==> src/rtl/b64_frame_unpacker.sv <==
// Unpacks 64-bit ADC packet words into a byte stream and checks frame continuity. Adds statistics counters
// when STATS_EN is defined. Latency: pop in cycle N, word captured at the end of N+1, first byte valid at N+2.
// Backpressure: m_ready low holds the byte outputs and stops FIFO pops.
module b64_frame_unpacker #(
  parameter int FRAME_LEN_W = 13,
  parameter int STAT_W      = 16
) (
  input  logic                   clk,
  input  logic                   rst_n,
  input  logic [63:0]            fifo_dout,
  input  logic                   fifo_empty,
  output logic                   fifo_rd_en,
  input  logic [FRAME_LEN_W-1:0] frame_length,
  output logic [7:0]             m_data,
  output logic                   m_valid,
  input  logic                   m_ready,
  output logic                   m_sof,
  output logic                   m_eof,
  output logic [FRAME_LEN_W-1:0] m_sextet,
  output logic [2:0]             m_byte_idx,
  output logic                   m_adc_sel,
  output logic                   m_half_shift,
  output logic                   m_switch,
  output logic                   switch_toggle,
  output logic                   seq_err,
  output logic                   locked
`ifdef STATS_EN
  ,
  output logic [STAT_W-1:0]      frame_cnt,
  output logic [STAT_W-1:0]      err_cnt,
  output logic [STAT_W-1:0]      drop_cnt
`endif
);

  typedef enum logic [1:0] {S_IDLE, S_FETCH, S_EMIT} state_t;

  state_t                 r_state;
  state_t                 w_state_nxt;
  logic [63:0]            r_word;
  logic [2:0]             r_byte_idx;
  logic [FRAME_LEN_W-1:0] r_expected;
  logic                   r_prev_switch;
  logic                   r_locked;
  logic                   r_seq_err;
  logic                   r_switch_toggle;

  // Header fields of the word currently arriving from the FIFO (meaningful in FETCH only).
  logic [FRAME_LEN_W-1:0] w_in_sext;
  logic                   w_in_switch;
  logic                   w_mismatch;
  logic                   w_take;
  logic                   w_last_acc;
  logic [FRAME_LEN_W-1:0] w_cur_sext;

  assign w_in_sext   = fifo_dout[48 +: FRAME_LEN_W];
  assign w_in_switch = fifo_dout[61];
  // A locked stream breaks continuity on an unexpected or out-of-frame sextet index.
  assign w_mismatch  = r_locked & ((w_in_sext != r_expected) | (w_in_sext > frame_length));
  // After a break the same word is judged as if hunting: only a sextet 0 is kept.
  assign w_take      = (r_locked & ~w_mismatch) | (w_in_sext == '0);
  assign w_last_acc  = (r_state == S_EMIT) & (r_byte_idx == 3'd5) & m_ready;
  assign w_cur_sext  = r_word[48 +: FRAME_LEN_W];

  // State register.
  always_ff @(posedge clk) begin
    if (!rst_n) r_state <= S_IDLE;
    else        r_state <= w_state_nxt;
  end

  // Next-state logic.
  always_comb begin
    w_state_nxt = r_state;
    case (r_state)
      S_IDLE:  if (fifo_rd_en) w_state_nxt = S_FETCH;
      S_FETCH: begin
        if (w_take)          w_state_nxt = S_EMIT;
        else if (fifo_rd_en) w_state_nxt = S_FETCH;
        else                 w_state_nxt = S_IDLE;
      end
      S_EMIT:  if (w_last_acc) w_state_nxt = fifo_rd_en ? S_FETCH : S_IDLE;
      default: w_state_nxt = S_IDLE;
    endcase
  end

  // Output logic: pops and byte-stream handshake derived from state.
  always_comb begin
    fifo_rd_en = 1'b0;
    m_valid    = 1'b0;
    case (r_state)
      S_IDLE: fifo_rd_en = ~fifo_empty;
      S_EMIT: begin
        m_valid    = 1'b1;
        fifo_rd_en = w_last_acc & ~fifo_empty;
      end
      default: ;
    endcase
  end

  // Word capture, byte sequencing, continuity tracking and event pulses.
  always_ff @(posedge clk) begin
    if (!rst_n) begin
      r_word          <= '0;
      r_byte_idx      <= 3'd0;
      r_expected      <= '0;
      r_prev_switch   <= 1'b0;
      r_locked        <= 1'b0;
      r_seq_err       <= 1'b0;
      r_switch_toggle <= 1'b0;
    end else begin
      r_seq_err       <= 1'b0;
      r_switch_toggle <= 1'b0;
      if (r_state == S_FETCH) begin
        r_word     <= fifo_dout;
        r_byte_idx <= 3'd0;
        r_seq_err  <= w_mismatch;
        r_locked   <= w_take;
        if (w_take) begin
          r_switch_toggle <= w_in_switch ^ r_prev_switch;
          r_prev_switch   <= w_in_switch;
        end
      end else if ((r_state == S_EMIT) && m_ready) begin
        if (r_byte_idx == 3'd5) begin
          r_byte_idx <= 3'd0;
          r_expected <= (w_cur_sext == frame_length) ? '0 : w_cur_sext + FRAME_LEN_W'(1);
        end else begin
          r_byte_idx <= r_byte_idx + 3'd1;
        end
      end
    end
  end

  assign m_data        = r_word[{r_byte_idx, 3'b000} +: 8];
  assign m_byte_idx    = r_byte_idx;
  assign m_sextet      = w_cur_sext;
  assign m_adc_sel     = r_word[63];
  assign m_half_shift  = r_word[62];
  assign m_switch      = r_word[61];
  assign m_sof         = m_valid & (r_byte_idx == 3'd0) & (w_cur_sext == '0);
  assign m_eof         = m_valid & (r_byte_idx == 3'd5) & (w_cur_sext == frame_length);
  assign switch_toggle = r_switch_toggle;
  assign seq_err       = r_seq_err;
  assign locked        = r_locked;

`ifdef STATS_EN
  logic [STAT_W-1:0] r_frame_cnt;
  logic [STAT_W-1:0] r_err_cnt;
  logic [STAT_W-1:0] r_drop_cnt;

  // Saturating event counters: completed frames, continuity errors, dropped words.
  always_ff @(posedge clk) begin
    if (!rst_n) begin
      r_frame_cnt <= '0;
      r_err_cnt   <= '0;
      r_drop_cnt  <= '0;
    end else begin
      if (m_eof && m_ready && (r_frame_cnt != '1))
        r_frame_cnt <= r_frame_cnt + STAT_W'(1);
      if ((r_state == S_FETCH) && w_mismatch && (r_err_cnt != '1))
        r_err_cnt <= r_err_cnt + STAT_W'(1);
      if ((r_state == S_FETCH) && !w_take && (r_drop_cnt != '1))
        r_drop_cnt <= r_drop_cnt + STAT_W'(1);
    end
  end

  assign frame_cnt = r_frame_cnt;
  assign err_cnt   = r_err_cnt;
  assign drop_cnt  = r_drop_cnt;
`endif

endmodule

==> config.mk <==
export PLATFORM = asap7
export DESIGN_NAME = b64_frame_unpacker
export DESIGN_NICKNAME = d
export VERILOG_FILES = /design/src/rtl/b64_frame_unpacker.sv
export SDC_FILE = /design/constraint.sdc
export NUM_CORES = 1
export LEC_CHECK = 0
export BUFFER_PORTS_ARGS = -buffer_cell BUFx2_ASAP7_75t_R
export CAP_MARGIN = 40
export CORE_UTILIZATION = 47
export CORNER = TC
export CTS_CLUSTER_SIZE = 16
export DETAILED_ROUTE_END_ITERATION = 10
export PLACE_DENSITY = 0.71
export SLEW_MARGIN = 10
export SYNTH_ARGS = -nofsm -noshare
export SYNTH_HDL_FRONTEND = slang
export SYNTH_SLANG_ARGS = --single-unit
==> constraint.sdc <==
# times in ps, capacitances in fF
create_clock -name clk -period 845 [get_ports clk]
set_input_delay 169 -clock clk [delete_from_list [all_inputs] [get_ports clk]]
set_output_delay 169 -clock clk [all_outputs]
set_load 1 [all_outputs]
# --- Yosys cells after proc, flatten, opt, wreduce, memory -nomap -nowiden ---
# Index checks and enable logic that the tools add are counted.
classes:
  add_sub_neg: 2
  magnitude_cmp: 1
  eq_ne: 7
  n_shift: 1
  mux: 9
  n_bitwise: 16
  reduce_logical: 11
ops:
  columns: ["cell", "n"]
  rows:
  - ["indexed part select 64 x 7 -> 8 bit", 1]
  - ["logical NOT 13 bit", 2]
  - ["adder 13 x 1 -> 13 bit (second input constant)", 1]
  - ["== test 13 bit", 1]
  - ["> comparator 13 bit", 1]
  - ["two-way mux 13 bit", 1]
  - ["!= test 13 bit", 1]
  - ["bitwise AND 1 bit", 9]
  - ["two-way mux 2 bit", 3]
  - ["one-hot mux 2 bit (3 select lines)", 1]
  - ["AND reduction 2 bit", 3]
  - ["AND reduction 3 bit", 2]
  - ["!= test 2 bit (second input constant)", 2]
  - ["NOT 1 bit", 4]
  - ["adder 3 x 1 -> 3 bit (second input constant)", 1]
  - ["== test 3 bit (second input constant)", 1]
  - ["logical NOT 3 bit", 1]
  - ["two-way mux 3 bit", 1]
  - ["== test 2 x 1 -> 1 bit (second input constant)", 1]
  - ["== test 2 bit (second input constant)", 1]
  - ["logical NOT 2 bit", 1]
  - ["two-way mux 1 bit", 2]
  - ["OR 1 bit", 2]
  - ["one-hot mux 1 bit (2 select lines)", 1]
  - ["other kinds (3)", 3]
totals:
  register_bits: 86
  out_inout_bits: 34
  word_cells: 55

# --- Logic depth before layout (Yosys ltp) ---
# Gate-level depths: netlist of the first run.
depth:
  ltp_word: 8
  ltp_mapped: 7
  mapped_depth_nobuf: 6

# --- Worst setup path after synthesis of the first run ---
# Ideal clock, no wire load.
synth_timing:
  path_kind: "input -> output"
  start: "input frame_length[1]"
  end: "output m_eof"
  arrival_ps: 354.3
  path_slack_ps: 321.7
  stages: 5
  n_path_buf: 0
  path_cell_list: "XNOR2x2 > OR4x1 > OR4x1 > OR5x1 > INVx1"
synth_between:
  elab_chain_cells: 2
synth_rtl:
  columns: ["item", "line_no", "source"]
  rows:
  - ["start: declaration", "13", "input logic [FRAME_LEN_W-1:0] frame_length,"]
  - ["== test 13 bit", "139", "assign m_eof = m_valid & (r_byte_idx == 3'd5) & (w_cur_sext == frame_length);"]
  - ["bitwise AND 1 bit", "139", null]
  - ["end: declaration", "18", "output logic m_eof,"]
# No other way between the ends.

# --- Worst setup path after layout of the first run ---
layout_timing:
  start: "register r_byte_idx[1] (netlist: m_byte_idx[1])"
  end: "output m_data[6]"
layout_between:
  elab_chain_cells: 1
layout_rtl:
  columns: ["item", "line_no", "source"]
  rows:
  - ["start: declaration", "40", "logic [2:0] r_byte_idx;"]
  - ["start signal: assignment", "126", "r_byte_idx <= r_byte_idx + 3'd1;"]
  - ["indexed part select 64 x 7 -> 8 bit", "132", "assign m_data = r_word[{r_byte_idx, 3'b000} +: 8];"]
  - ["end: declaration", "14", "output logic [7:0] m_data,"]
# No other way between the ends.

==> results by group, run 1 <==
Global routing
  – Grt total ovfl: 0
  – Vias in the first global route: 5081
  – Tot GR Track Use: 9.815%
  – Largest net degree at the start of global routing: 69
  – First-pass GRT wire length: 2.576 mm

Critical path
  – Critical Path Max Stage Delay: 112 ps
  – Critical path class: flip-flop to output port
  – Crit-path cells: BUFx3, INVx1, OA211x2, OR3x1, OA21x2, BUFx2
  – WP data arrival: 433 ps
  – Max FO, Critical Path: 24
  – Cell class contributing the biggest share of worst-path delay: buffers and inverters
  – CP max stage cell: DFFHQNx1
  – Critical Path End Type: output port
  – Worst path bufs/invs: 3
  – Req. time, crit path: 676 ps
  – Startpoint Class: flip-flop

Clock network
  – # Post-CTS Setup Buffers: 0
  – CTS resizes: 0
  – Later-pin clock latency in the skew report: 65 ps
  – Maximum root-to-sink buffer count: 2
  – Hold buffer count at cts: 0
  – CTS root buf: BUFx4
  – H-tree depth: 3
  – Clock sink count: 86
  – CTS tree: done
  – Total CTS buffers: 9
  – CTS clk-pin slew, worst paths: 25 ps

Layout
  – Commonest non-fill, non-tap cell in the layout: BUFx2
  – Nets: 725
  – Final std cells w/o fill: 736
  – Area grow syn2layout: 12.23%
  – Final core occ: 53.95%
  – Fill cells: 787
  – Share of cells above drive strength 1: 38.24%
  – Diodes inserted: 0
  – Most frequent cells in the layout: BUFx2 (114), INVx1 (97), DFFHQNx1 (86)

Flow run
  – Max Cap Viol: 0

Timing
  – Post-route setup TNS: 0 ps
  – Maximum operating frequency: 1661 MHz
  – RSZ-0062 raised after global routing: false
  – Final Critical Period: 602.1 ps
  – Max-slew violations: 0
  – Post-route worst setup slack: 242.9 ps
  – Slew headroom: 30.84%
  – Hold Vio Cnt, Final: 0
  – Clock skew: 4.638 ps
  – Worst slew pin tran: 221.3 ps
  – Setup-failing EPs final: 0
  – Final worst path period share: 71.25%

Run status
  – Status: finished clean

Route
  – Total number of vias: 5386
  – Final WL: 1.669 mm
  – Avg WL per Cell: 2.268 um
  – Initial DRC Count: 125
  – DR WL M3: 772 um
  – Routed M2 length: 642 um
  – Avg Vias per Cell: 7.318
  – Routed wl M4: 176 um
  – DRT Pass-1 Iters: 4
  – DRT antenna net count: 0
  – DRC Markers: 0

Pwr
  – VDD IR max: 1.014 mV
  – Power per cell area: 2961 nW/um^2
  – P_leak: 70.21 nW

Placed design
  – Port bufs: 114
  – Setup WS pre-CTS: 262.6 ps
  – Inst Count DP: 723
  – GP Congestion: 0.5747
  – DP HPWL: 1.268 mm

Floorplanning
  – Die height: 14.40 um
  – Core area: 150.2 um^2
  – Cell Rows: 45
  – Die width: 14.40 um
  – I/O pins: 115
  – Starting Density: 48.07%
  – Die area: 207.2 um^2

Yosys
  – Register area share after synthesis: 34.72%
  – Warnings from Yosys: 1
  – Synthesized cell area: 72.23 um^2
  – Mean Syn Cell Area: 0.1269 um^2
  – Post-synth cell types: 32
  – Syn Nets: 650
  – FF+latch count, synth: 86
  – Mapped Cells: 569

Worst hold path
  – Hold Path Class: flip-flop to flip-flop
-- layer usage --
layer	part of all wire [%]	vias up	track usage, %
M2	38	2843	22.19
M5	4.6	0	3.119
M4	11	74	3.429
M1	-	2091	-
M7	0	-	0
M3	46	378	19.16
M6	0	0	0
-- sequential cells by signal, indices dropped and copies added, names as in the netlist --
register       flops
r_state            2
seq_err            1
r_expected        13
r_word            64
switch_toggle      1
r_prev_switch      1
locked             1
m_byte_idx         3
-- synth_stat cells (all sizes together) --
library cell,instances,area share [%]
OR5,2,0.32
AO21,19,2.3
OA21,19,2.7
OA31,1,0.30
AND2,9,1.1
NOR3,2,0.44
XOR2,14,3.1
NAND2,33,4.0
OR2,3,0.36
AO33,1,0.20
OR4,14,2.0
AO32,4,0.65
OAI22,2,0.40
OA221,1,0.32
OR3,18,2.2
AOI21,2,0.32
NOR2,18,2.2
INV,97,5.9
OA211,31,5.0
AND5,5,0.81
AOI221,2,0.57
OA22,1,0.20
AND4,10,1.4
AND3,11,1.3
DFFHQN,86,35
OAI21,3,0.48
BUF,53,5.4
AO22,71,13
XNOR2,35,7.8
AO31,2,0.65
-- final timing paths --
path | from | endpoint | slack (ps) | cells past startpoint
setup / recovery | m_byte_idx[1] | m_data[6] | 243 | 6
hold / removal | r_word[30] | r_word[30] | 64 | 2
setup reg to reg | m_byte_idx[1] | r_expected[12] | 441 | 5
hold reg to reg | r_word[30] | r_word[30] | 64 | 2
-- cells by family (layout without fill, tap and decap cells) --
kind of cell              Yosys count  in the layout  share of synthesized area [%]
AOI/OAI and AO/OA                 159            159                          26.99
buffers and inverters             150            227                          11.30
DFF                                86             86                          34.72
xor gates and xnor gates           49             49                          10.88
and+or+nand+nor                   125            125                          16.11
-- where the power goes --
group / switching, mW / leakage (nW) / internal [mW] / total (mW)
registers: 0.00382 / 19.0 / 0.126 / 0.130
logic: 0.0172 / 49.2 / 0.0215 / 0.0387
clock network: 0.0383 / 1.96 / 0.0334 / 0.0717
-- worst min-delay path, delay by kind of cell (launching register included) --
kind / cells / cell delay (ps)
AO/OA/AOI/OAI: 1 / 19
buffers and inverters: 1 / 10
flip-flops: 1 / 51
-- final cells by class --
cell class	count	area, um^2	area share, %
Multi-Input combinational cell	333	38.99	48.09
Sequential cell	86	25.08	30.94
Timing Repair Buffer	117	8.573	10.58
Inverter	97	4.243	5.234
Tap cell	90	2.624	3.237
Clock buffer	13	1.560	1.924
-- stage by stage --
step / hold slack [ps] / power (mW) / area, um^2
finish: 63.52 / 0.2400 / 81.06
CTS: 63.67 / 0.2406 / 81.06
detailed placement: 63.09 / 0.1731 / 79.50
floorplan: 61.65 / 0.1618 / 72.23
global route: 65.45 / 0.2461 / 81.06
global placement: 63.26 / 0.1728 / 79.50
No activity file was read; power rests on OpenSTA's default activity.
==> run 2, diff against run 1 <==
--- a/config.mk
+++ b/config.mk
@@ -11,7 +11,7 @@
 export CORNER = TC
 export CTS_CLUSTER_SIZE = 16
 export DETAILED_ROUTE_END_ITERATION = 10
-export PLACE_DENSITY = 0.71
+export PLACE_DENSITY = 0.74
 export SLEW_MARGIN = 10
 export SYNTH_ARGS = -nofsm -noshare
 export SYNTH_HDL_FRONTEND = slang
==> constraint.sdc (replaced) <==
# times in ps, capacitances in fF
create_clock -name clk -period 480 [get_ports clk]
set_input_delay 96 -clock clk [delete_from_list [all_inputs] [get_ports clk]]
set_output_delay 96 -clock clk [all_outputs]
set_load 1 [all_outputs]
==> results by group, run 2 (synthesized netlist as in run 1, its figures left out) <==
Layout
  – Nets: 727 (+0.28%)
  – Area grow syn2layout: 13.87%
  – Most frequent cells in the layout: BUFx2 (114), INVx1 (97), DFFHQNx1 (86)
  – Final core occ: 54.74% (+0.79 points)
  – Diodes inserted: 0 (unchanged)
  – Commonest non-fill, non-tap cell in the layout: BUFx2
  – Share of cells above drive strength 1: 38.71% (+0.47 points)
  – Top reg by flops: r_word
  – Max reg flops: 64 (unchanged)

Pwr
  – VDD IR max: 1.646 mV (+62%)
  – Power per cell area: 5729 nW/um^2 (+93%)
  – P_leak: 72.38 nW (+3.1%)

Critical path
  – Critical path's most frequent cell: OR4x1
  – Cell class contributing the biggest share of worst-path delay: simple AND/OR/NAND/NOR gates
  – Worst path bufs/invs: 2 (-1)
  – Critical path class: flip-flop to output port
  – Setup slack on the worst flop-to-flop path: 122 ps (-319 ps)
  – Critical Path Max Stage Delay: 88 ps (-24 ps)
  – R2R Path End: r_expected[12]
  – Max FO, Critical Path: 8 (-67%)
  – CP max stage cell: DFFHQNx1
  – Req. time, crit path: 384 ps (-292 ps)
  – Startpoint Class: flip-flop
  – WP data arrival: 368 ps (-65 ps)
  – Worst setup path start: r_word[48]
  – Worst r2r path cells: 6 (+1)
  – WP depth: 6 (unchanged)
  – Crit-path cells: XNOR2x2, OR4x1, OR4x1, OR5x1, INVx1, BUFx2
  – Critical Path End Type: output port
  – Crit path to: m_eof
  – RR Startpoint: m_byte_idx[2]

Global routing
  – Vias in the first global route: 5155 (+1.5%)
  – Grt total ovfl: 0 (unchanged)
  – Grt M4 use: 2.766% (-0.66 points)
  – Tot GR Track Use: 9.694% (-0.12 points)
  – First-pass GRT wire length: 2.559 mm (-0.66%)
  – Largest net degree at the start of global routing: 69 (unchanged)
  – Gr busiest metal: M2
  – Grt M3 use: 18.39% (-0.77 points)
  – Grt M2 use: 22.49% (+0.30 points)

Placed design
  – GP Congestion: 0.6154 (+7.1%)
  – Port bufs: 114 (unchanged)
  – DP HPWL: 1.266 mm (-0.19%)
  – Setup WS pre-CTS: 63.64 ps (-199.0 ps)

Run status
  – Status: finished clean

Clock network
  – H-tree depth: 3 (unchanged)
  – CTS clk-pin slew, worst paths: 28 ps (+4 ps)
  – CTS resizes: 0 (unchanged)
  – Total CTS buffers: 9 (unchanged)
  – # Post-CTS Setup Buffers: 0 (unchanged)
  – CTS tree: done
  – CTS root buf: BUFx4
  – Clock sink count: 86 (unchanged)
  – Maximum root-to-sink buffer count: 2 (unchanged)
  – Hold buffer count at cts: 0 (unchanged)
  – Later-pin clock latency in the skew report: 66 ps (about the same)

Timing
  – Slew headroom: 29.63% (-1.2 points)
  – Maximum operating frequency: 2156 MHz
  – Post-route worst setup slack: 16.26 ps (-226.6 ps)
  – Hold Vio Cnt, Final: 0 (unchanged)
  – Final Critical Period: 463.7 ps
  – Final worst path period share: 96.61%
  – Worst slew pin tran: 225.2 ps (+3.841 ps)
  – Setup-failing EPs final: 0 (unchanged)
  – Clock skew: 4.529 ps (-0.1093 ps)
  – Post-route setup TNS: 0 ps (unchanged)
  – RSZ-0062 raised after global routing: false
  – Max-slew violations: 0 (unchanged)

Floorplanning
  – Die area: 207.2 um^2 (unchanged)
  – Die height: 14.40 um (unchanged)
  – Cell Rows: 45 (unchanged)
  – Die width: 14.40 um (unchanged)
  – I/O pins: 115 (unchanged)
  – Core area: 150.2 um^2 (unchanged)
  – Starting Density: 48.07% (unchanged)

Route
  – DRT antenna net count: 0 (unchanged)
  – DRT Pass-1 Iters: 4 (unchanged)
  – Avg WL per Cell: 2.255 um (-0.56%)
  – Avg Vias per Cell: 7.405 (+1.2%)
  – DRC Markers: 0 (unchanged)
  – Final WL: 1.671 mm (+0.12%)
  – Total number of vias: 5487 (+1.9%)
  – Initial DRC Count: 116 (-7.2%)

Worst hold path
  – Hold Path Class: primary input to flip-flop

Flow run
  – Max Cap Viol: 0 (unchanged)
[run 2: how the worst min path moves through the flow]
| stage | startpoint | slack [ps] | cells past startpoint | end |
|---|---|---|---|---|
| after global routing | fifo_dout[9] | 43 | 2 | r_word[9] |
| after detailed placement | r_word[28] | 63 | 2 | r_word[28] |
| after global placement | r_word[11] | 63 | 2 | r_word[11] |
| after CTS | fifo_dout[62] | 46 | 2 | r_word[62] |
| after floorplan | r_word[9] | 62 | 2 | r_word[9] |
| final | fifo_dout[0] | 48 | 2 | r_word[0] |
[run 2: per-stage QoR]
stage,instances,total power [mW],instance area (um^2),hold slack [ps]
floorplan,569,0.2847,72.23,61.65
global placement,725,0.3038,79.74,63.46
CTS,741,0.4723,82.25,45.76
finish,741,0.4712,82.25,48.41
global route,741,0.4814,82.25,43.27
detailed placement,725,0.3046,79.74,63.40
[run 2: final cells by class]
type                    count  area, um^2
well taps                  90       2.624
flip-flops and latches     86       25.08
repair buffers            119       8.806
multi-input cells         333       38.99
clock inverters             3      0.3062
fillers                   801       68.00
inverters                  97       4.243
clock buffers              13       2.202
[run 2: worst reg2reg max path, stage delays in order (launching register included)]
cell,delay [ps]
DFFHQNx1,95
INVx1,68
AND3x1,47
BUFx3,40
AND2x2,36
AND5x1,44
OR3x1,18
[run 2: where the power goes]
group	total, mW	switching, mW	internal (mW)
combinational	0.0681	0.0302	0.0378
sequential	0.228	0.00670	0.221
clock	0.175	0.0789	0.0963
[run 2: metal layers]
layer	vias to the layer above	wire length, um
M5	2	91
M4	95	173
M6	0	3
M7	-	0
M1	2098	-
M2	2916	644
M3	376	758
==> run 3, diff against run 2 <==
--- a/config.mk
+++ b/config.mk
@@ -11,7 +11,7 @@
 export CORNER = TC
 export CTS_CLUSTER_SIZE = 16
 export DETAILED_ROUTE_END_ITERATION = 10
-export PLACE_DENSITY = 0.74
+export PLACE_DENSITY_LB_ADDON = 0.25
 export SLEW_MARGIN = 10
 export SYNTH_ARGS = -nofsm -noshare
 export SYNTH_HDL_FRONTEND = slang
==> results by group, run 3 (synthesized netlist as in run 1, its figures left out) <==
Run status
  – Status: finished clean

Global routing
  – Grt total ovfl: 0 (unchanged)
  – Largest net degree at the start of global routing: 69 (unchanged)
  – Tot GR Track Use: 9.834% (+0.14 points)
  – First-pass GRT wire length: 2.582 mm (+0.90%)
  – Vias in the first global route: 5025 (-2.5%)

Route
  – Avg WL per Cell: 2.265 um (+0.45%)
  – Routed wl M4: 169 um (-2.3%)
  – Total number of vias: 5418 (-1.3%)
  – Routed M2 length: 661 um (+2.6%)
  – Final WL: 1.683 mm (+0.72%)
  – DRC Markers: 0 (unchanged)
  – Avg Vias per Cell: 7.292 (-1.5%)
  – Initial DRC Count: 132 (+14%)
  – DRT antenna net count: 0 (unchanged)
  – DR WL M3: 778 um (+2.6%)
  – DRT Pass-1 Iters: 4 (unchanged)

Clock network
  – Later-pin clock latency in the skew report: 66 ps (about the same)
  – Maximum root-to-sink buffer count: 2 (unchanged)
  – Hold buffer count at cts: 0 (unchanged)
  – CTS root buf: BUFx4
  – CTS resizes: 0 (unchanged)
  – H-tree depth: 3 (unchanged)
  – CTS tree: done
  – CTS clk-pin slew, worst paths: 27 ps (about the same)
  – # Post-CTS Setup Buffers: 0 (unchanged)
  – Clock sink count: 86 (unchanged)
  – Total CTS buffers: 9 (unchanged)

Layout
  – Commonest non-fill, non-tap cell in the layout: BUFx2
  – Area grow syn2layout: 13.67%
  – Nets: 729 (+0.28%)
  – Max reg flops: 64 (unchanged)
  – Most frequent cells in the layout: BUFx2 (115), INVx1 (97), DFFHQNx1 (86)
  – Diodes inserted: 0 (unchanged)
  – Share of cells above drive strength 1: 38.90% (+0.19 points)
  – Top reg by flops: r_word

Timing
  – Hold Vio Cnt, Final: 0 (unchanged)
  – RSZ-0062 raised after global routing: false
  – Post-route setup TNS: 0 ps (unchanged)
  – Clock skew: 4.305 ps (-0.2240 ps)
  – Final Critical Period: 464.0 ps (+0.2725 ps)
  – Worst hold slack: 48.48 ps (+0.07530 ps)
  – Post-route worst setup slack: 15.99 ps (-0.2725 ps)
  – Setup-failing EPs final: 0 (unchanged)
  – Max-slew violations: 0 (unchanged)
  – Slew headroom: 33.66% (+4.0 points)
  – Final worst path period share: 96.67% (about the same)
  – Worst slew pin tran: 212.3 ps (-12.88 ps)
  – Maximum operating frequency: 2155 MHz (about the same)

Placed design
  – Port bufs: 114 (unchanged)
  – Setup WS pre-CTS: 60.80 ps (-2.836 ps)
  – DP HPWL: 1.267 mm (about the same)
  – GP Congestion: 0.5928 (-3.7%)

Pwr
  – VDD IR max: 1.686 mV (+2.4%)
  – Power per cell area: 5529 nW/um^2 (-3.5%)
  – P_leak: 72.13 nW (-0.34%)

Worst hold path
  – Hold Path Class: primary input to flip-flop
  – Hold-critical path depth: 2 (unchanged)
  – Worst hold start: fifo_dout[25]
  – WHS Endpoint: r_word[25]

Flow run
  – Max Cap Viol: 0 (unchanged)

Critical path
  – Max FO, Critical Path: 8 (unchanged)
  – Critical Path Max Stage Delay: 86 ps (-2 ps)
  – WP data arrival: 368 ps (about the same)
  – Worst setup path start: r_word[48]
  – Critical path's most frequent cell: OR4x1
  – Critical Path End Type: output port
  – Setup slack on the worst flop-to-flop path: 110 ps (-12 ps)
  – RR Startpoint: m_byte_idx[0]
  – Req. time, crit path: 384 ps (about the same)
  – R2R Path End: r_expected[12]
  – Crit-path cells: XNOR2x2, OR4x1, OR4x1, OR5x1, INVx1, BUFx2
  – Worst path bufs/invs: 2 (unchanged)
  – Startpoint Class: flip-flop
  – Cell class contributing the biggest share of worst-path delay: simple AND/OR/NAND/NOR gates
  – Critical path class: flip-flop to output port
  – Worst r2r path cells: 8 (+2)
  – CP max stage cell: DFFHQNx1

Floorplanning
  – Starting Density: 48.07% (unchanged)
  – Die area: 207.2 um^2 (unchanged)
  – Die height: 14.40 um (unchanged)
  – I/O pins: 115 (unchanged)
  – Die width: 14.40 um (unchanged)
  – Cell Rows: 45 (unchanged)
  – Core area: 150.2 um^2 (unchanged)
-- run 3: cell count changes in the layout (fill, tap and decap cells not counted) --
cell and delta:
BUFx2 +1, BUFx24 -1, BUFx3 +2, BUFx4f +3
INVx3 -1, INVx6 -2
-- run 3: layout make-up --
| class | instances | area [um^2] |
|---|---|---|
| Timing Repair Buffer | 121 | 8.981 |
| Sequential cell | 86 | 25.08 |
| Multi-Input combinational cell | 333 | 38.99 |
| Fill cell | 776 | 68.15 |
| Tap cell | 90 | 2.624 |
| Clock buffer | 16 | 2.187 |
| Inverter | 97 | 4.243 |
-- run 3: metal layers --
layer | GRT usage [%] | vias to the layer above | part of all wire, %
M7 | 0 | - | 0
M6 | 0 | 0 | 0
M5 | 2.842 | 0 | 4.4
M4 | 3.278 | 77 | 10
M3 | 18.68 | 356 | 46
M2 | 23.24 | 2883 | 39
M1 | - | 2102 | -
-- run 3: how the worst max path moves through the flow --
stage,endpoint,slack [ps],depth (start not counted)
floorplan,m_eof,103,5
global placement,m_eof,60,7
detailed placement,m_eof,61,7
CTS,m_eof,15,6
global route,m_eof,6,6
finish,m_eof,16,6
-- run 3: metrics by stage --
| stage | power (mW) | area (um^2) | cells | util [%] |
|---|---|---|---|---|
| after floorplan | 0.2847 | 72.23 | 569 | - |
| after global placement | 0.3043 | 79.91 | 727 | 53.19 |
| after detailed placement | 0.3046 | 79.91 | 727 | 53.19 |
| after CTS | 0.4546 | 82.10 | 743 | 54.64 |
| after global routing | 0.4647 | 82.10 | 743 | 54.64 |
| final | 0.4540 | 82.10 | 743 | 54.64 |
-- run 3: report_power, final --
group	internal, mW	leakage [nW]	switching (mW)
Clock	0.0851	2.88	0.0728
Sequential	0.221	19.0	0.00651
Combinational	0.0379	50.2	0.0303
